==> src/rtl/uart_tx_frame_gen_if.sv <==
// Parallel-side bundle of the UART TX framer: word, request, frame options and the
// registered serial line / busy flag that the source watches.
interface uart_tx_frame_gen_if #(
    parameter int DATA_WIDTH = 8
);
    logic [DATA_WIDTH-1:0] P_DATA;
    logic                  Data_Valid;
    logic                  PAR_EN;
    logic                  PAR_TYP;
    logic                  STOP_CFG;
    logic                  TX_OUT;
    logic                  Busy;

    modport master (
        output P_DATA,
        output Data_Valid,
        output PAR_EN,
        output PAR_TYP,
        output STOP_CFG,
        input  TX_OUT,
        input  Busy
    );

    modport slave (
        input  P_DATA,
        input  Data_Valid,
        input  PAR_EN,
        input  PAR_TYP,
        input  STOP_CFG,
        output TX_OUT,
        output Busy
    );
endinterface

==> src/rtl/uart_tx_frame_gen.sv <==
// UART transmit framer: start bit, DATA_WIDTH data bits LSB-first, optional parity,
// one or two stop bits, one bit per CLK. TX_OUT and Busy come straight from flops.
module uart_tx_frame_gen #(
    parameter int DATA_WIDTH = 8
) (
    input  logic              CLK,
    input  logic              RST,
    uart_tx_frame_gen_if.slave tx_if
);
    localparam int CNT_W = $clog2(DATA_WIDTH);
    localparam logic [CNT_W-1:0] LAST_BIT = CNT_W'(DATA_WIDTH - 1);

    typedef enum logic [2:0] {
        ST_IDLE,
        ST_START,
        ST_DATA,
        ST_PARITY,
        ST_STOP
    } state_e;

    state_e                state_q, state_d;
    logic [CNT_W-1:0]      cnt_q, cnt_d;
    logic [DATA_WIDTH-1:0] data_q, data_d;
    logic                  par_en_q, par_en_d;
    logic                  par_bit_q, par_bit_d;
    logic                  stop2_q, stop2_d;
    logic                  tx_q, tx_d;
    logic                  busy_q, busy_d;

    logic                  accept;
    logic                  data_last;
    logic                  stop_last;

    assign accept    = (state_q == ST_IDLE) && tx_if.Data_Valid;
    assign data_last = (cnt_q == LAST_BIT);
    // The counter doubles as the stop-bit index; it is 0 on the first stop cycle.
    assign stop_last = (cnt_q == CNT_W'(stop2_q));

    always_ff @(posedge CLK or negedge RST) begin
        if (!RST) begin
            state_q   <= ST_IDLE;
            cnt_q     <= '0;
            data_q    <= '0;
            par_en_q  <= 1'b0;
            par_bit_q <= 1'b0;
            stop2_q   <= 1'b0;
            tx_q      <= 1'b1;
            busy_q    <= 1'b0;
        end else begin
            state_q   <= state_d;
            cnt_q     <= cnt_d;
            data_q    <= data_d;
            par_en_q  <= par_en_d;
            par_bit_q <= par_bit_d;
            stop2_q   <= stop2_d;
            tx_q      <= tx_d;
            busy_q    <= busy_d;
        end
    end

    always_comb begin
        state_d = state_q;
        case (state_q)
            ST_IDLE: begin
                if (tx_if.Data_Valid) begin
                    state_d = ST_START;
                end
            end
            ST_START: begin
                state_d = ST_DATA;
            end
            ST_DATA: begin
                if (data_last) begin
                    state_d = par_en_q ? ST_PARITY : ST_STOP;
                end
            end
            ST_PARITY: begin
                state_d = ST_STOP;
            end
            ST_STOP: begin
                if (stop_last) begin
                    state_d = ST_IDLE;
                end
            end
            default: begin
                state_d = ST_IDLE;
            end
        endcase
    end

    // Datapath and registered outputs; the line level is chosen for the state being entered.
    always_comb begin
        cnt_d     = cnt_q;
        data_d    = data_q;
        par_en_d  = par_en_q;
        par_bit_d = par_bit_q;
        stop2_d   = stop2_q;

        if (accept) begin
            data_d    = tx_if.P_DATA;
            par_en_d  = tx_if.PAR_EN;
            stop2_d   = tx_if.STOP_CFG;
            par_bit_d = (^tx_if.P_DATA) ^ tx_if.PAR_TYP;
        end

        case (state_q)
            ST_DATA: begin
                cnt_d = data_last ? '0 : cnt_q + 1'b1;
            end
            ST_STOP: begin
                cnt_d = stop_last ? '0 : cnt_q + 1'b1;
            end
            default: begin
                cnt_d = '0;
            end
        endcase

        case (state_d)
            ST_START:  tx_d = 1'b0;
            ST_DATA:   tx_d = data_q[cnt_d];
            ST_PARITY: tx_d = par_bit_q;
            default:   tx_d = 1'b1;
        endcase

        busy_d = (state_d != ST_IDLE);
    end

    assign tx_if.TX_OUT = tx_q;
    assign tx_if.Busy   = busy_q;

endmodule

==> src/flat_wrapper.sv <==
// flat-port wrapper written by rule: the top's interface ports become plain ports
module uart_tx_frame_gen_flat 
#(
    parameter int DATA_WIDTH = 8
)
  (CLK, RST, tx_if_P_DATA, tx_if_Data_Valid, tx_if_PAR_EN, tx_if_PAR_TYP, tx_if_STOP_CFG, tx_if_TX_OUT, tx_if_Busy);
  uart_tx_frame_gen_if #(.DATA_WIDTH(DATA_WIDTH)) tx_if_i ();
  input  logic CLK;
  input  logic RST;
  input wire logic [$bits(tx_if_i.P_DATA)-1:0] tx_if_P_DATA;
  input wire logic [$bits(tx_if_i.Data_Valid)-1:0] tx_if_Data_Valid;
  input wire logic [$bits(tx_if_i.PAR_EN)-1:0] tx_if_PAR_EN;
  input wire logic [$bits(tx_if_i.PAR_TYP)-1:0] tx_if_PAR_TYP;
  input wire logic [$bits(tx_if_i.STOP_CFG)-1:0] tx_if_STOP_CFG;
  output wire logic [$bits(tx_if_i.TX_OUT)-1:0] tx_if_TX_OUT;
  output wire logic [$bits(tx_if_i.Busy)-1:0] tx_if_Busy;
  assign tx_if_i.P_DATA = tx_if_P_DATA;
  assign tx_if_i.Data_Valid = tx_if_Data_Valid;
  assign tx_if_i.PAR_EN = tx_if_PAR_EN;
  assign tx_if_i.PAR_TYP = tx_if_PAR_TYP;
  assign tx_if_i.STOP_CFG = tx_if_STOP_CFG;
  assign tx_if_TX_OUT = tx_if_i.TX_OUT;
  assign tx_if_Busy = tx_if_i.Busy;
  uart_tx_frame_gen #(.DATA_WIDTH(DATA_WIDTH)) u_core (.CLK(CLK), .RST(RST), .tx_if(tx_if_i));
endmodule
==> config.mk <==
export PLATFORM = ihp-sg13g2
export DESIGN_NAME = uart_tx_frame_gen_flat
export DESIGN_NICKNAME = d
export VERILOG_FILES = /design/src/rtl/uart_tx_frame_gen_if.sv /design/src/rtl/uart_tx_frame_gen.sv /design/src/flat_wrapper.sv
export SDC_FILE = /design/constraint.sdc
export NUM_CORES = 1
export LEC_CHECK = 0
export BUFFER_PORTS_ARGS = -buffer_cell sg13g2_buf_4
export CORE_UTILIZATION = 36
export DETAILED_ROUTE_END_ITERATION = 12
export SYNTH_ARGS = -nofsm -noshare
export SYNTH_HDL_FRONTEND = slang
export SYNTH_SLANG_ARGS = --single-unit
==> constraint.sdc <==
create_clock -name CLK -period 1.6 [get_ports CLK]
set_input_delay 0.32 -clock CLK [delete_from_list [all_inputs] [get_ports CLK]]
set_output_delay 0.32 -clock CLK [all_outputs]
set_load 0.03 [all_outputs]
==> results.toml, run 1 <==
[synthesis]
netlist_top_cells_area = "dfrbpq_1, mux2_1, xnor2_1"
synth_area_leader_cell = "dfrbpq_1"
ys_seq_area_frac = 0.508
syn_area_um2 = 1830
synth_most_common_cell = "dfrbpq_1"
syn_area_per_cell_um2 = 19.9
synth-seq-cells = 19
ys_warn_count = 1
synth_common_cells = "dfrbpq_1, mux2_1, xnor2_1"
syn_inst = 92
synth-main-ff-cell = "dfrbpq_1"
synth_cell_type_count = 26
yosysTopAreaCellShare = 0.508
syn_nets = 106

[global_routing]
grtUsageTotal = 0.0359
antenna_found_initial = 0
grt_overflow = 0
grt_pass1_wl_mm = 4.38
grt_max_degree = 9
grt_pass1_vias = 758

[setup_path]
crit_arrival_ps = 1410
crit_required_ps = 1670
path_class = "reg -> reg"
crit_family = "compound AO/OA/AOI/OAI gates"
crit_buf_inv = 0
path_cells = "nand2b_1 > a221oi_1 > nand2_1 > a221oi_1 > a21o_1"
crit_path_start_kind = "flop"
reg2reg_to = "u_core.tx_if.TX_OUT"
max_stage_delay_ps = 400
cp_num_cells = 5
worst-r2r-cell-count = 5
timing.rr.start = "u_core.state_q[1]"
crit_path_frequent_cell = "a221oi_1"
cp_slowest_cell = "a221oi_1"
cp-end-kind = "flop"
crit_end = "u_core.tx_if.TX_OUT"
critPathMaxFanout = 8
rrSetupSlack_ps = 250
cp-startpoint = "u_core.state_q[1]"

[clock_network]
postCtsSetupBuffers = 0
cts-resized-gates = 0
hold_buffers = 0
clock_path_buffers = 2
root_buffer = "buf_4"
clk_pin_slew_worst_paths_ps = 40
cts_buffers = 5
htreeDepth = 2
clock_latency_ps = 180
cts_tree = "built"
cts.sinks = 19

[cells_and_area]
layout-drive-gt1-share = 0.193
num-nets-final = 129
filler_cell_count = 301
syn_to_final_growth_pct = 13.3
utilization = 0.429
diodes = 0

[placed_design]
portBuffers = 15
dp_hpwl_mm = 2.08
pre_cts_slack_ps = 300
place.gp.congestion = 0.492

[outcome]
outcome = "complete, no violations"

[power_and_ir_drop]
power_mw = 1.77
total_leakage_power_nw = 182
p_per_area_nw_per_um2 = 853
ir_drop_uv = 5660

[routing]
wl_per_cell_um = 22.7
ant_nets = 0
drc = 0
routed_wl_mm = 2.59
vias = 697
vias_per_cell = 6.11
drt-pass1-iter-count = 4
drt_iter0_markers = 29

[timing]
drv_fanout = 0
finalCritPeriodShare = 0.841
slew_viol_final = 0
setup_viol = 0
min_period_ps = 1350
setup_tns_ps = 0
worst_slew_pin_slew_ps = 423
max_freq_ghz = 0.743
slew_headroom = 0.831
rsz0062_at_grt = "no"
worst_slack_ps = 254
finalHoldViolCount = 0
clock_skew_ps = 4.39

[floorplan]
initial_utilization = 0.379
fp.dieH_um = 106
taps = 0
die_area_um2 = 11300
row_count = 18
die_w_um = 106
placeableCoreArea_um2 = 4830
ios = 16

[min_path]
hp-class = "reg -> reg"

[flow_run]
drv_cap = 0
## placed cells by master (no fill, tap or decap), types with 2 or more instances in the layout
cell type,n
a21o_1,3
a21oi_1,3
a221oi_1,2
and2_1,2
buf_1,4
buf_4,20
dfrbpq_1,19
inv_1,5
mux2_1,12
nand2_1,6
nand2b_1,3
nand3_1,3
nand3b_1,2
nor2_1,4
nor2b_1,2
nor3_1,2
o21ai_1,5
xnor2_1,9
xor2_1,2
## how the worst min path moves through the flow
stage	from	endpoint	slack [ps]	cells after the start
after floorplan	u_core.par_bit_q	u_core.par_bit_q	260	2
after global placement	u_core.par_bit_q	u_core.par_bit_q	280	2
after detailed placement	u_core.par_bit_q	u_core.par_bit_q	290	2
after CTS	u_core.par_bit_q	u_core.par_bit_q	300	2
after global routing	tx_if_P_DATA[6]	u_core.data_q[6]	320	2
final	u_core.par_bit_q	u_core.par_bit_q	290	2
## routing by layer
| layer | track usage | vias to the layer above | wire, um |
|---|---|---|---|
| Metal5 | 0 | - | 0 |
| Metal4 | 0 | 0 | 23 |
| Metal1 | - | 381 | - |
| Metal2 | 0.0842 | 305 | 1340 |
| Metal3 | 0.0617 | 11 | 1230 |
## where the power goes
part,internal [mW],switching (mW)
Sequential,0.933,0.0944
Clock,0.117,0.101
Combinational,0.297,0.229
## metrics by stage
step,area (um^2),cells,hold slack [ps]
6_report,2080,114,294
5_1_grt,2080,114,322
4_1_cts,2080,114,300
3_5_place_dp,2000,108,290
3_3_place_gp,2000,108,280
2_1_floorplan,1830,92,264
## logic make-up (layout without fill, tap and decap cells)
logic type | Yosys count | after routing | synth area share
flip-flops | 19 | 19 | 0.508
AND/OR/NAND/NOR | 28 | 28 | 0.143
XOR/XNOR | 11 | 11 | 0.0871
buffers and inverters | 8 | 30 | 0.0614
multiplexers | 12 | 12 | 0.119
AO/OA/AOI/OAI | 14 | 14 | 0.0822
## worst register-to-register path, stage delays in order (launching register included)
cell and delay (ps):
dfrbpq_1 270, nand2b_1 140, a221oi_1 400, nand2_1 130, a221oi_1 160, a21o_1 140
## registers in the layout, summed over array words and instances, names as in the netlist
signal and cells:
u_core.par_bit_q 1, u_core.data_q 8, u_core.stop2_q 1, u_core.par_en_q 1, u_core.tx_if.Busy 1, u_core.state_q 3
u_core.tx_if.TX_OUT 1, u_core.cnt_q 3
## cell type report
cell class	count	area (um^2)	share of cell area
flip-flops and latches	19	931	0.448
multi-input cells	65	789	0.380
repair buffers	20	256	0.123
clock buffers	5	72.6	0.0350
inverters	4	21.8	0.0105
clock inverters	1	5.44	0.00262
Note: power is estimated with default switching activity, not from simulation.
==> run 2: changes to the inputs <==
==> constraint.sdc (replaced) <==
create_clock -name CLK -period 1.4 [get_ports CLK]
set_input_delay 0.28 -clock CLK [delete_from_list [all_inputs] [get_ports CLK]]
set_output_delay 0.28 -clock CLK [all_outputs]
set_load 0.03 [all_outputs]
==> run 2 against run 1 <==
  * Via count increased by 1.4%
  * Clock power up 15%
  * Maximum frequency increased by 8.7%
  * Clock-buffer cell count unchanged
  * Global-route usage barely moved
  * Utilization up 0.15 points
  * Wire length increased by 5.1%
  * Critical endpoint unchanged
  * Largest cell class unchanged
  * Highest routed layer unchanged
==> results.toml, run 2 (same netlist as run 1, synthesis figures left out) <==
[cells_and_area]
multi_input_comb_area_um2 = 789
filler_cell_count = 300
top_register = "u_core.data_q"
layout-drive-gt1-share = 0.191
num-nets-final = 130
reg_top3 = "u_core.data_q: 8 flops, u_core.cnt_q: 3 flops, u_core.state_q: 3 flops"
ff_latch_area_um2 = 931
diodes = 0
final_common_cell = "buf_4"
largest_reg_flops = 8
syn_to_final_growth_pct = 13.7
fin_area_um2 = 2080
final_cell_mix = "buf_4, dfrbpq_1, mux2_1"

[clock_network]
postCtsSetupBuffers = 0
htreeDepth = 2
cts_tree = "built"
clock_latency_ps = 180
cts-resized-gates = 0
clock_path_buffers = 2
hold_buffers = 0
cts_buffers = 5
clk_pin_slew_worst_paths_ps = 40
root_buffer = "buf_4"
cts.sinks = 19

[power_and_ir_drop]
ir_drop_uv = 4780
total_leakage_power_nw = 183
intPower_mw = 1.54
pwr-share-comb = 0.295
power_mw = 2.03
p_sw_mw = 0.487
power_frac_seq = 0.582
clkPwrFrac = 0.123
switching_share = 0.240
p_per_area_nw_per_um2 = 973

[timing]
finalCritPeriodShare = 0.884
drv_fanout = 0
finalHoldViolCount = 0
worst_slew_pin_slew_ps = 344
whs_ps = 289
worst_slack_ps = 162
rsz0062_at_grt = "no"
min_period_ps = 1240
slew_viol_final = 0
setup_tns_ps = 0
slew_headroom = 0.863
max_freq_ghz = 0.808
clock_skew_ps = 6.11
setup_viol = 0

[floorplan]
placeableCoreArea_um2 = 4830
die_area_um2 = 11300
initial_utilization = 0.379
taps = 0
die_w_um = 106
ios = 16
fp.dieH_um = 106
row_count = 18

[global_routing]
grtUsageTotal = 0.0362
grt_max_degree = 9
grt_overflow = 0
antenna_found_initial = 0
grt_pass1_wl_mm = 4.40
grt_pass1_vias = 752

[placed_design]
place.gp.congestion = 0.494
placed_area_um2 = 2000
portBuffers = 15
pre_cts_slack_ps = 182
dp_hpwl_mm = 2.13

[setup_path]
cp_slowest_cell = "a221oi_1"
path_class = "reg -> reg"
crit_path_frequent_cell = "a221oi_1"
path_cells = "nand2b_1 > a221oi_1 > nand2_1 > a221oi_1 > a21o_1"
crit_path_start_kind = "flop"
crit_required_ps = 1470
cp-end-kind = "flop"
crit_arrival_ps = 1300
max_stage_delay_ps = 340
critPathMaxFanout = 8
rrSetupSlack_ps = 160

[routing]
drt-pass1-iter-count = 4
vias = 707
routed_wl_mm = 2.72
vias_per_cell = 6.15
drt_iter0_markers = 53
drc = 0
wl_per_cell_um = 23.7
ant_nets = 0

[flow_run]
drv_cap = 0

[min_path]
hp-class = "reg -> reg"

[outcome]
outcome = "complete, no violations"
-- run 2: path summary, 6_finish.rpt --
check	startpoint	depth (start not counted)	to
setup / recovery	u_core.state_q[1]	5	u_core.tx_if.TX_OUT
hold / removal	u_core.par_bit_q	2	u_core.par_bit_q
setup reg to reg	u_core.state_q[1]	5	u_core.tx_if.TX_OUT
hold reg to reg	u_core.par_bit_q	2	u_core.par_bit_q
max in group asynchronous	RST	2	u_core.stop2_q
min in group asynchronous	RST	1	u_core.data_q[7]
-- run 2: stage by stage --
step	util	cells
after floorplan	-	92
after global placement	0.415	109
after detailed placement	0.415	109
after CTS	0.431	115
after global routing	0.431	115
final	0.431	115
-- run 2: final cells by class --
type,instances,share of cell area
Clock buffer,5,0.0348
Clock inverter,1,0.00261
Inverter,4,0.0105
Multi-Input combinational cell,65,0.379
Sequential cell,19,0.447
Timing Repair Buffer,21,0.126
-- run 2: layer usage --
layer	wire (um)	vias up	part of all wire	global-route usage
Metal1	-	379	-	-
Metal5	0	-	0	0
Metal4	67	0	0.025	0
Metal3	1220	21	0.45	0.0607
Metal2	1440	307	0.53	0.0873
-- run 2: worst max-delay path: cells and delay by family (launching register included) --
kind               cells  cell delay [ps]
AOI/OAI and AO/OA      3              620
DFF                    1              260
and+or+nand+nor        2              240
-- run 2: power by group through the flow --
stage | logic, mW | clock network, mW | registers, mW
final | 0.599 | 0.249 | 1.18
after floorplan | 0.503 | 0 | 1.16
after CTS | 0.601 | 0.256 | 1.18
after detailed placement | 0.593 | 0 | 1.19
after global routing | 0.664 | 0.277 | 1.20
after global placement | 0.584 | 0 | 1.19
==> run 3: changes to the inputs <==
--- a/config.mk
+++ b/config.mk
@@ -8,6 +8,7 @@
 export BUFFER_PORTS_ARGS = -buffer_cell sg13g2_buf_4
 export CORE_UTILIZATION = 36
 export DETAILED_ROUTE_END_ITERATION = 12
+export RECOVER_POWER = 100
 export SYNTH_ARGS = -nofsm -noshare
 export SYNTH_HDL_FRONTEND = slang
 export SYNTH_SLANG_ARGS = --single-unit
==> constraint.sdc (replaced) <==
create_clock -name CLK -period 1.57 [get_ports CLK]
set_input_delay 0.314 -clock CLK [delete_from_list [all_inputs] [get_ports CLK]]
set_output_delay 0.314 -clock CLK [all_outputs]
set_load 0.03 [all_outputs]
==> run 3 against run 2 <==
  * Non-clock buffer count shrank 1
  * Global-route usage grew 0.40 points
  * Cell area is 2.0% lower
  * Sequential share of layout area rose by 0.91 points
  * Wire length rose by 5.0%
  * Cell count shrank 0.87%
  * Register-to-register slack better by 98 ps
  * Maximum frequency down 5.5%
  * Setup slack better by 98 ps
  * Critical path type unchanged
  * Largest cell class unchanged
==> results.toml, run 3 (same netlist as run 1, synthesis figures left out) <==
[clock_network]
clock_latency_ps = 190
clk_pin_slew_worst_paths_ps = 40
htreeDepth = 2
postCtsSetupBuffers = 0
cts.sinks = 19
hold_buffers = 0
cts_tree = "built"
root_buffer = "buf_4"
cts-resized-gates = 0
clock_path_buffers = 2
cts_buffers = 5

[flow_run]
drv_cap = 0

[setup_path]
crit_arrival_ps = 1380
critPathMaxFanout = 8
cp_slowest_cell = "nor4_1"
cp-end-kind = "flop"
path_cells = "buf_1 > a21oi_1 > nor4_1 > nor2b_1 > a221oi_1 > a21o_1"
rrSetupSlack_ps = 260
crit_required_ps = 1640
crit_path_start_kind = "flop"
max_stage_delay_ps = 330
path_class = "reg -> reg"

[cells_and_area]
reg_top3 = "u_core.data_q: 8 flops, u_core.cnt_q: 3 flops, u_core.state_q: 3 flops"
top_register = "u_core.data_q"
num-nets-final = 129
final_cell_mix = "dfrbpq_1, buf_4, mux2_1"
diodes = 0
final_cells = 114
layout-drive-gt1-share = 0.149
final_common_cell = "dfrbpq_1"
largest_reg_flops = 8
syn_to_final_growth_pct = 11.4

[floorplan]
die_w_um = 106
ios = 16
initial_utilization = 0.379
row_count = 18
die_area_um2 = 11300
placeableCoreArea_um2 = 4830
fp.dieH_um = 106
taps = 0

[placed_design]
dp_hpwl_mm = 2.20
place.gp.congestion = 0.495
portBuffers = 15
place_inst = 108

[global_routing]
antenna_found_initial = 0
grt_pass1_vias = 696
grt_pass1_wl_mm = 4.65
grt_overflow = 0
grtUsageTotal = 0.0403
grt_max_degree = 9

[routing]
vias = 713
drt-pass1-iter-count = 4
ant_nets = 0
vias_per_cell = 6.25
drc = 0
routed_wl_mm = 2.86
wl_per_cell_um = 25.1
drt_iter0_markers = 38

[power_and_ir_drop]
total_leakage_power_nw = 183
power_mw = 1.79
ir_drop_uv = 21600
p_per_area_nw_per_um2 = 875

[timing]
worst_slew_pin_slew_ps = 370
slew_viol_final = 0
slew_headroom = 0.853
clock_skew_ps = 2.51
setup_tns_ps = 0
drv_fanout = 0
finalHoldViolCount = 0
min_period_ps = 1310
rsz0062_at_grt = "no"
max_freq_ghz = 0.763
setup_viol = 0
finalCritPeriodShare = 0.834

[min_path]
hp-class = "reg -> reg"

[outcome]
outcome = "complete, no violations"
## run 3: cell types whose count changed in the layout (fill, tap and decap cells not counted), sizes merged
cell,delta
buf,-1
## run 3: cell type report
type	count	area, um^2
Clock buffer	5	72.6
Clock inverter	1	5.44
Fill cell	311	2790
Inverter	4	21.8
Multi-Input combinational cell	65	778
Sequential cell	19	931
Timing Repair Buffer	20	232
## run 3: final timing paths
path                                   from             endpoint  depth (start not counted)
min                        u_core.par_bit_q     u_core.par_bit_q                          2
max in group asynchronous               RST     u_core.data_q[3]                          2
min reg2reg                u_core.par_bit_q     u_core.par_bit_q                          2
max                         u_core.cnt_q[0]  u_core.tx_if.TX_OUT                          6
min in group asynchronous               RST     u_core.data_q[5]                          1
max reg2reg                 u_core.cnt_q[0]  u_core.tx_if.TX_OUT                          6
## run 3: power by group
| group | total (mW) | switching [mW] | internal, mW |
|---|---|---|---|
| Combinational | 0.517 | 0.233 | 0.284 |
| Clock | 0.224 | 0.105 | 0.119 |
| Sequential | 1.04 | 0.0933 | 0.950 |
| Total | 1.79 | 0.432 | 1.35 |
## run 3: critical path, delay by kind of cell, from the launching register on
| kind | cells | cell delay [ps] |
|---|---|---|
| buf+inv | 1 | 160 |
| compound gates | 3 | 410 |
| flops | 1 | 190 |
| simple gates | 2 | 430 |
## run 3: stage by stage
| step | utilization | hold WS, ps | setup slack, ps | cell area, um^2 |
|---|---|---|---|---|
| after floorplan | - | 264 | 467 | 1830 |
| after global placement | 0.414 | 284 | 393 | 2000 |
| after detailed placement | 0.414 | 284 | 322 | 2000 |
| after CTS | 0.431 | 301 | 309 | 2080 |
| after global routing | 0.422 | 304 | 107 | 2040 |
| final | 0.422 | 297 | 260 | 2040 |
## run 3: metal layers
layer | vias up | track usage | routed length, um
Metal2 | 309 | 0.111 | 1510
Metal3 | 26 | 0.0570 | 1200
Metal1 | 378 | - | -
Metal5 | - | 0 | 0
Metal4 | 0 | 0 | 145
